==> src/rtl/uart_pkg.sv <==
// Shared state encoding and framing constants for the UART transmit arbiter slice.
package uart_pkg;

  typedef enum logic [2:0] {
    IDLE,
    LAUNCH,
    WAIT_FLAG,
    WAIT_DONE,
    RETIRE
  } txState_e;

  localparam int SIZE_DEFAULT = 32;

  // Overhead cycles beyond the data bits: first frame vs. each retransmission.
  localparam int FRAME_OVERHEAD = 4;
  localparam int RETRY_OVERHEAD = 3;

  function automatic int maxInt(input int a, input int b);
    return (a > b) ? a : b;
  endfunction

endpackage

==> src/rtl/uart_tx_arbiter_rr.sv <==
// Combinational round-robin picker: first requester strictly after lastGrant_i, with wrap.
module rr_arbiter #(
  parameter int NUM_CLIENTS = 4,
  parameter int IW = $clog2(NUM_CLIENTS)
) (
  input  logic [NUM_CLIENTS-1:0] req_i,
  input  logic [IW-1:0]          lastGrant_i,
  output logic [NUM_CLIENTS-1:0] grant_o,
  output logic [IW-1:0]          grantIdx_o,
  output logic                   grantValid_o
);

  logic [IW-1:0] probe;
  logic          found;

  // Scan offsets 1..N so the previous winner is examined last.
  always_comb begin
    grant_o    = '0;
    grantIdx_o = '0;
    found      = 1'b0;
    probe      = '0;
    for (int k = 1; k <= NUM_CLIENTS; k++) begin
      probe = IW'((int'(lastGrant_i) + k) % NUM_CLIENTS);
      if (!found && req_i[probe]) begin
        found          = 1'b1;
        grant_o[probe] = 1'b1;
        grantIdx_o     = probe;
      end
    end
  end

  assign grantValid_o = found;

endmodule

==> src/rtl/uart_tx_arbiter.sv <==
// Shares one UART transmitter among several clients: round-robin grant, launch, NACK-capped retry, done timeout.
module uart_tx_arbiter
  import uart_pkg::*;
#(
  parameter int NUM_CLIENTS  = 4,
  parameter int SIZE         = SIZE_DEFAULT,
  parameter int FRAME_LEN    = SIZE + FRAME_OVERHEAD,
  parameter int RETRY_LEN    = SIZE + RETRY_OVERHEAD,
  parameter int MAX_RETRY    = 3,
  parameter int DONE_TIMEOUT = 8
) (
  input  logic                            CLK_Baudin,
  input  logic                            RstTx,
  input  logic [NUM_CLIENTS-1:0]          req,
  input  logic [NUM_CLIENTS*SIZE-1:0]     data_in,
  output logic [NUM_CLIENTS-1:0]          ack,
  output logic [NUM_CLIENTS-1:0]          err,
  output logic [SIZE-1:0]                 tx_data,
  output logic                            tx_new_data,
  input  logic                            tx_done,
  input  logic                            rx_flag_in,
  output logic                            tx_flag_out,
  output logic                            busy,
  output logic [$clog2(NUM_CLIENTS)-1:0]  cur_client
);

  localparam int IW = $clog2(NUM_CLIENTS);
  localparam int RW = $clog2(MAX_RETRY + 1);
  localparam int TW = $clog2(maxInt(maxInt(FRAME_LEN, RETRY_LEN), DONE_TIMEOUT) + 1);

  txState_e        state_q, state_d;
  logic [SIZE-1:0] txData_q, txData_d;
  logic [IW-1:0]   curClient_q, curClient_d;
  logic [IW-1:0]   lastGrant_q, lastGrant_d;
  logic [RW-1:0]   retryCnt_q, retryCnt_d;
  logic [TW-1:0]   timer_q, timer_d;
  logic [TW-1:0]   limit_q, limit_d;
  logic            fail_q, fail_d;

  logic [NUM_CLIENTS-1:0] grantOneHot;
  logic [IW-1:0]          grantIdx;
  logic                   grantValid;
  logic [SIZE-1:0]        grantWord;
  logic                   forceAccept;

  rr_arbiter #(
    .NUM_CLIENTS (NUM_CLIENTS),
    .IW          (IW)
  ) uArb (
    .req_i        (req),
    .lastGrant_i  (lastGrant_q),
    .grant_o      (grantOneHot),
    .grantIdx_o   (grantIdx),
    .grantValid_o (grantValid)
  );

  always_comb begin
    grantWord = '0;
    for (int i = 0; i < NUM_CLIENTS; i++) begin
      if (grantOneHot[i]) grantWord = data_in[i*SIZE +: SIZE];
    end
  end

  // Once the retry budget is spent, the NACK is hidden so the transmitter finishes with its stop bit.
  assign forceAccept = (state_q == WAIT_FLAG) && (retryCnt_q == RW'(MAX_RETRY));
  assign tx_flag_out = rx_flag_in & ~forceAccept;

  always_ff @(posedge CLK_Baudin or posedge RstTx) begin
    if (RstTx) begin
      state_q     <= IDLE;
      txData_q    <= '0;
      curClient_q <= '0;
      lastGrant_q <= IW'(NUM_CLIENTS - 1);
      retryCnt_q  <= '0;
      timer_q     <= '0;
      limit_q     <= '0;
      fail_q      <= 1'b0;
    end else begin
      state_q     <= state_d;
      txData_q    <= txData_d;
      curClient_q <= curClient_d;
      lastGrant_q <= lastGrant_d;
      retryCnt_q  <= retryCnt_d;
      timer_q     <= timer_d;
      limit_q     <= limit_d;
      fail_q      <= fail_d;
    end
  end

  always_comb begin
    state_d     = state_q;
    txData_d    = txData_q;
    curClient_d = curClient_q;
    lastGrant_d = lastGrant_q;
    retryCnt_d  = retryCnt_q;
    timer_d     = timer_q;
    limit_d     = limit_q;
    fail_d      = fail_q;
    unique case (state_q)
      IDLE: begin
        if (grantValid) begin
          txData_d    = grantWord;
          curClient_d = grantIdx;
          retryCnt_d  = '0;
          fail_d      = 1'b0;
          state_d     = LAUNCH;
        end
      end
      LAUNCH: begin
        timer_d = '0;
        limit_d = TW'(FRAME_LEN);
        state_d = WAIT_FLAG;
      end
      WAIT_FLAG: begin
        if (timer_q == limit_q - 1'b1) begin
          timer_d = '0;
          if (!rx_flag_in) begin
            state_d = WAIT_DONE;
          end else if (!forceAccept) begin
            retryCnt_d = retryCnt_q + 1'b1;
            limit_d    = TW'(RETRY_LEN);
          end else begin
            fail_d  = 1'b1;
            state_d = WAIT_DONE;
          end
        end else begin
          timer_d = timer_q + 1'b1;
        end
      end
      WAIT_DONE: begin
        if (tx_done) begin
          state_d = RETIRE;
        end else if (timer_q == TW'(DONE_TIMEOUT - 1)) begin
          fail_d  = 1'b1;
          state_d = RETIRE;
        end else begin
          timer_d = timer_q + 1'b1;
        end
      end
      RETIRE: begin
        lastGrant_d = curClient_q;
        state_d     = IDLE;
      end
      default: state_d = IDLE;
    endcase
  end

  always_comb begin
    ack = '0;
    err = '0;
    if (state_q == RETIRE) begin
      if (fail_q) err[curClient_q] = 1'b1;
      else        ack[curClient_q] = 1'b1;
    end
  end

  assign tx_new_data = (state_q == LAUNCH);
  assign busy        = (state_q != IDLE);
  assign tx_data     = txData_q;
  assign cur_client  = curClient_q;

endmodule
==> config.mk <==
export PLATFORM = ihp-sg13g2
export DESIGN_NAME = uart_tx_arbiter
export DESIGN_NICKNAME = d
export VERILOG_FILES = /design/src/rtl/uart_pkg.sv /design/src/rtl/uart_tx_arbiter_rr.sv /design/src/rtl/uart_tx_arbiter.sv
export SDC_FILE = /design/constraint.sdc
export NUM_CORES = 1
export LEC_CHECK = 0
export BUFFER_PORTS_ARGS = -buffer_cell sg13g2_buf_2
export CORE_MARGIN = 25
export CORE_UTILIZATION = 35
export DETAILED_ROUTE_END_ITERATION = 12
export GPL_ROUTABILITY_DRIVEN = 0
export PLACE_DENSITY = 0.66
export SYNTH_ARGS = -nofsm -noshare
export SYNTH_HDL_FRONTEND = slang
export SYNTH_SLANG_ARGS = --single-unit
==> constraint.sdc <==
create_clock -name CLK_Baudin -period 1.2 [get_ports CLK_Baudin]
set_input_delay 0.18 -clock CLK_Baudin [delete_from_list [all_inputs] [get_ports CLK_Baudin]]
set_output_delay 0.18 -clock CLK_Baudin [all_outputs]
set_load 0.01 [all_outputs]
# Yosys cells after proc, flatten, opt, wreduce, memory -nomap -nowiden
# Index checks and enable logic that the tools add are counted.
op_classes:
  n_bitwise: 5
  eq_ne: 17
  magnitude_cmp: 10
  n_addsub: 7
  mux: 65
  reduce_logical: 24
ops:
  columns: ["op", "n"]
  rows:
  - ["32-bit 2-to-1 mux", 4]
  - ["6-bit 2-to-1 mux", 6]
  - ["4-bit 2-to-1 mux", 8]
  - ["1-bit 2-to-1 mux", 19]
  - ["3-bit 2-to-1 mux", 6]
  - ["6-bit one-hot mux with 3 select lines", 1]
  - ["2-bit 2-to-1 mux", 8]
  - ["2-bit by 3-bit < comparator with 1-bit output (second input constant)", 5]
  - ["2-bit inequality test (second input constant)", 7]
  - ["4-bit bitwise OR", 3]
  - ["3-bit one-hot mux with 4 select lines", 1]
  - ["6-bit one-hot mux with 2 select lines", 1]
  - ["1-bit demux with 2-bit select", 5]
  - ["2-bit by 1-bit greater-or-equal comparator with 1-bit output (second input constant)", 5]
  - ["1-bit logical AND", 9]
  - ["3-bit nonzero test", 3]
  - ["1-bit binary-select mux with 2-bit select", 4]
  - ["4-bit AND reduction", 2]
  - ["7-bit AND reduction", 1]
  - ["2-bit by 1-bit adder with 2-bit output (second input constant)", 3]
  - ["6-bit by 1-bit adder with 6-bit output (second input constant)", 1]
  - ["3-bit by 2-bit == test with 1-bit output (second input constant)", 2]
  - ["6-bit by 3-bit == test with 1-bit output (second input constant)", 1]
  - ["6-bit == test", 1]
  - ["17 further kinds", 22]
word_totals:
  inputBits: 136
  ff_bits: 54
  elab_cells: 136
  out_inout_bits: 45

# Longest topological paths before layout
logic_depth:
  ltp_word: 17
  depth_mapped: 7

# By module
# Synthesis repeated with hierarchy kept, for this count alone.
hier_totals:
  cells_unflattened: 424
  area_unflattened_um2: 5998.3
by_module_without_submodules:
  columns: ["module", "n_inst", "cells_each", "area_each_um2", "seq_area_each_um2"]
  rows:
  - ["uart_tx_arbiter", 1, 386, 5660.8, 2498.4]
  - ["rr_arbiter", 1, 38, 337.4, 0.0]

# Worst setup path after synthesis
# OpenSTA, ideal clock, no wires.
synth_path:
  kind: "flip-flop to flip-flop"
  from: "register limit_q[1]"
  to: "register limit_q[2]"
  stages_incl_launch_ff: 6
  period_less_slack_ns: 1.093
  path_slack_ns: 0.107
  setup_ns: 0.119
  n_path_buf: 0
  arrival_ns: 0.974
  cell_sequence: "dfrbpq_1 > xor2_1 > nand3b_1 > a221oi_1 > nand4_1 > a21o_1"
synth_between:
  elab_chain_cells: 4
synth_rtl:
  columns: ["item", "line", "source"]
  rows:
  - ["from (decl)", "uart_tx_arbiter.sv:37", "logic [TW-1:0] limit_q, limit_d;"]
  - ["from (signal assigned)", "uart_tx_arbiter.sv:85", "limit_q <= limit_d;"]
  - ["6-bit by 1-bit subtractor with 6-bit output", "uart_tx_arbiter.sv:115", "if (timer_q == limit_q - 1'b1) begin"]
  - ["6-bit == test", "uart_tx_arbiter.sv:115", null]
  - ["2-bit by 1-bit inequality test with 1-bit output (no line)", null, null]
  - ["4-bit AND reduction (no line)", null, null]
# Every way passes these cells.
# A chain may end at the register's enable or synchronous reset.

# Final worst setup path
layout_path:
  from: "register state_q[0]"
  to: "output err[1]"
layout_between:
  elab_chain_cells: 2
layout_rtl:
  columns: ["item", "line", "source"]
  rows:
  - ["from (decl)", "uart_tx_arbiter.sv:31", "txState_e state_q, state_d;"]
  - ["from (signal assigned)", "uart_tx_arbiter.sv:79", "state_q <= state_d;"]
  - ["3-bit == test", "uart_tx_arbiter.sv:151", "if (state_q == RETIRE) begin"]
  - ["4-bit 2-to-1 mux", "uart_tx_arbiter.sv:151", null]
  - ["to (decl)", "uart_tx_arbiter.sv:17", "output logic [NUM_CLIENTS-1:0] err,"]
# Every way passes these cells.

==> key figures <==
Yosys
  • Yosys cell types: 29
  • Complex-gate fraction of the synthesized area: 0.276
  • Combinational family with the most area after synthesis: compound AO/OA/AOI/OAI gates
  • Summed instance area of the synthesized netlist: 5580 sq um
  • Area fraction in and, or, nand and nor cells after synthesis: 0.183
  • XOR/XNOR share of the synthesized area: 0.0130
  • Biggest area consumer among synthesized cells: sg13g2_dfrbpq_1
  • Yosys reg bits: 51
  • Post-synth net total: 514
  • Cell types with the largest area share after synthesis: sg13g2_dfrbpq_1 (45%), sg13g2_a221oi_1 (8.8%), sg13g2_a22oi_1 (7.0%)
  • Share of Yosys cell area claimed by the top area cell type: 0.447
  • Post-synthesis average cell area: 14.8 sq um
  • Sequential element share of the synthesized area: 0.447
  • Synth warn: 1
  • Gate count after technology mapping: 378
  • Portion of netlist area occupied by mux cells: 0.00325

Clock network
  • Hold buffers post-CTS: 0
  • Total CTS buffers: 9
  • Maximum level of the CTS H-tree: 3
  • Number of buffers on the longest clock path: 2
  • Worst skew pair latency: 230 ps
  • Clock input transition at the sequential cells of the worst setup and hold paths: 60 ps
  • CTS tree: built
  • TritonCTS Sinks: 51
  • Cell chosen for the clock root: sg13g2_buf_4

Critical path
  • Kind of launch point of the worst setup path: flip-flop
  • R2R Path Start: lastGrant_q[1]
  • Data arrival time at the worst-slack endpoint: 990 ps
  • Critical path capture point type: primary output
  • Last element of the critical path: err[1]
  • Number of cells on the worst reg-to-reg path: 7
  • Type of the worst setup path: flip-flop to primary output
  • Worst reg-to-reg setup slack: 40 ps
  • Max Fanout on Critical Path: 4
  • Worst path required time: 1020 ps
  • Launch point of the worst path: state_q[0]
  • Reg-to-Reg End: tx_data[31]

Detailed routing
  • Drt first-iter violations: 244
  • DRC: 0
  • WL Metal3: 8.08 mm
  • Metal2 WL: 9.87 mm
  • Via/cell ratio: 5.78
  • Number of iterations in the first detailed-routing pass: 5
  • Via total after detailed routing: 3668
  • Detailed Route WL: 18.5 mm
  • Average routed wire per standard cell: 29.2 um
  • Routed length on Metal4: 585 um
  • Post-route ant nets: 0

Timing
  • Number of slew-limit violations in the final report: 0
  • Achievable Freq: 852 MHz
  • Max-fanout violation count: 0
  • Clock skew: 7.22 ps
  • Unrepaired setup endpoints after global routing: true
  • Max-slew headroom: 0.903
  • Setup Viol. Count Final: 0
  • Post-route worst hold slack: 147 ps
  • Share of the clock period used by the worst path after layout: 0.979
  • Setup Total Neg Slack: 0 ps
  • Final min period: 1170 ps
  • Pin slew with the least headroom to its limit: 242 ps
  • Number of endpoints with negative hold slack in the final report: 0

Job
  • Number of max-cap violations: 0

Placement
  • Number of placed instances, taps included: 609
  • Area of placed instances: 7870 sq um
  • Dpl hpwl: 15.7 mm
  • Port-buffer cells: 180

Floorplanning
  • Chip width: 176 um
  • Core area: 15700 sq um
  • Area of the die: 31100 sq um
  • Starting density of the core: 0.356
  • Tapcells inserted: 0
  • Die span in y: 176 um
  • Number of I/O pins: 181
  • Core Rows: 33

Global routing
  • Vias in the first global route: 3753
  • Total global routing overflow: 0
  • Maximum number of pins on one net before global-route repair: 9
  • Wire length of the first global-routing pass: 26.9 mm
  • Aggregate global-route resource usage: 0.0779
  • Antenna violations before repair: 0

Outcome
  • Run status: complete, no violations

Finish
  • Final nets: 768
  • Fraction of final layout cells with drive strength greater than 1: 0.392
  • Most common cell after layout, fill and taps aside: sg13g2_buf_2
  • Non-filler instance count after layout: 635
  • Layout overhead on the synthesized area: 48.6%
  • Final Util: 0.529
  • Final non-filler cell area: 8300 sq um
  • Sequential cell area: 2510 sq um
  • Number of diodes added for antenna fixing: 0
  • Number of fillers in the final layout: 936
  • Leading cell types in the layout, fill and taps excluded: sg13g2_buf_2 (196), sg13g2_inv_1 (48), sg13g2_dfrbpq_1 (46), sg13g2_buf_1 (44), sg13g2_a21oi_1 (41)
  • Multi-input gate area: 2690 sq um

Pwr
  • Worst vdd rail ir drop: 0.0168 V
  • Power Density: 941 nW/um^2
  • Leakage power summed over all cells: 0.514 uW

Hold path
  • Hold Path Class: input pin to flip-flop
==> critical path, stage by stage, from the launching register on <==
cell and delay (ps):
sg13g2_dfrbpq_2 200, sg13g2_nor2_2 60, sg13g2_buf_2 90, sg13g2_nand3_1 160
sg13g2_buf_1 110, sg13g2_nor2_1 50, sg13g2_buf_2 90
==> power by group <==
group	switching [uW]	internal, uW
Clock	395	290
Combinational	1720	1820
Sequential	290	3290
Total	2410	5400
==> cell type report <==
class / instances / area share
Timing Repair Buffer: 267 / 0.325
Multi-Input combinational cell: 259 / 0.324
Sequential cell: 51 / 0.302
Inverter: 44 / 0.0291
Clock buffer: 9 / 0.0157
Clock inverter: 5 / 0.00328
==> timing repair <==
item / CTS / global route
resized for setup: 6 / 27
pin swaps: 2 / 55
setup endpoints to repair: 22 / 51
setup buffers: 3 / 9
==> how the worst min path moves through the flow <==
stage / startpoint / end / cells after the start
after floorplan: retryCnt_q[1] / retryCnt_q[1] / 2
after global placement: tx_data[10] / tx_data[10] / 2
after detailed placement: tx_data[10] / tx_data[10] / 2
after CTS: data_in[106] / tx_data[10] / 3
after global routing: data_in[126] / tx_data[30] / 3
final: data_in[112] / tx_data[16] / 3
==> cell families (layout without fill, tap and decap cells) <==
logic type	Yosys count	count (layout)
AO/OA/AOI/OAI	138	138
multiplexers	1	1
buffers and inverters	68	325
AND/OR/NAND/NOR	115	115
XOR/XNOR	5	5
flip-flops	51	51
==> cells in the mapped netlist <==
library cell,n
sg13g2_dfrbpq_1,51
sg13g2_inv_1,44
sg13g2_a21oi_1,42
sg13g2_and2_1,37
sg13g2_a22oi_1,36
sg13g2_a221oi_1,34
sg13g2_nor2_1,18
sg13g2_nand2_1,17
sg13g2_o21ai_1,17
sg13g2_buf_1,16
sg13g2_nand2b_1,9
sg13g2_nor3_1,9
sg13g2_buf_2,7
sg13g2_a21o_1,5
sg13g2_nand3_1,5
sg13g2_nand4_1,4
sg13g2_a21oi_2,3
sg13g2_and3_1,3
sg13g2_nor2b_1,3
sg13g2_nor4_1,3
sg13g2_or2_1,3
sg13g2_xor2_1,3
sg13g2_or3_1,2
sg13g2_xnor2_1,2
sg13g2_a21o_2,1
sg13g2_buf_4,1
sg13g2_mux2_1,1
sg13g2_nand3b_1,1
sg13g2_or4_1,1
==> metrics by stage <==
| stage | setup slack [ps] | total power [uW] |
|---|---|---|
| global placement | -11.7 | 6840 |
| detailed placement | -54.8 | 6910 |
| floorplan | 107 | 5220 |
| global route | -48.5 | 8340 |
| CTS | 5.61 | 7640 |
| finish | 25.6 | 7810 |
==> registers in the layout, summed over array words and instances (netlist names) <==
signal       count
retryCnt_q       2
lastGrant_q      2
state_q          3
cur_client       2
limit_q          3
tx_data         32
fail_q           1
timer_q          6
==> routing by layer <==
metal / part of all wire / vias up / global-route usage
Metal2: 0.53 / 1657 / 0.197
Metal5: 0 / - / 0
Metal1: - / 1915 / -
Metal4: 0.032 / 0 / 0.000864
Metal3: 0.44 / 96 / 0.122
(Power assumes the default switching activity.)
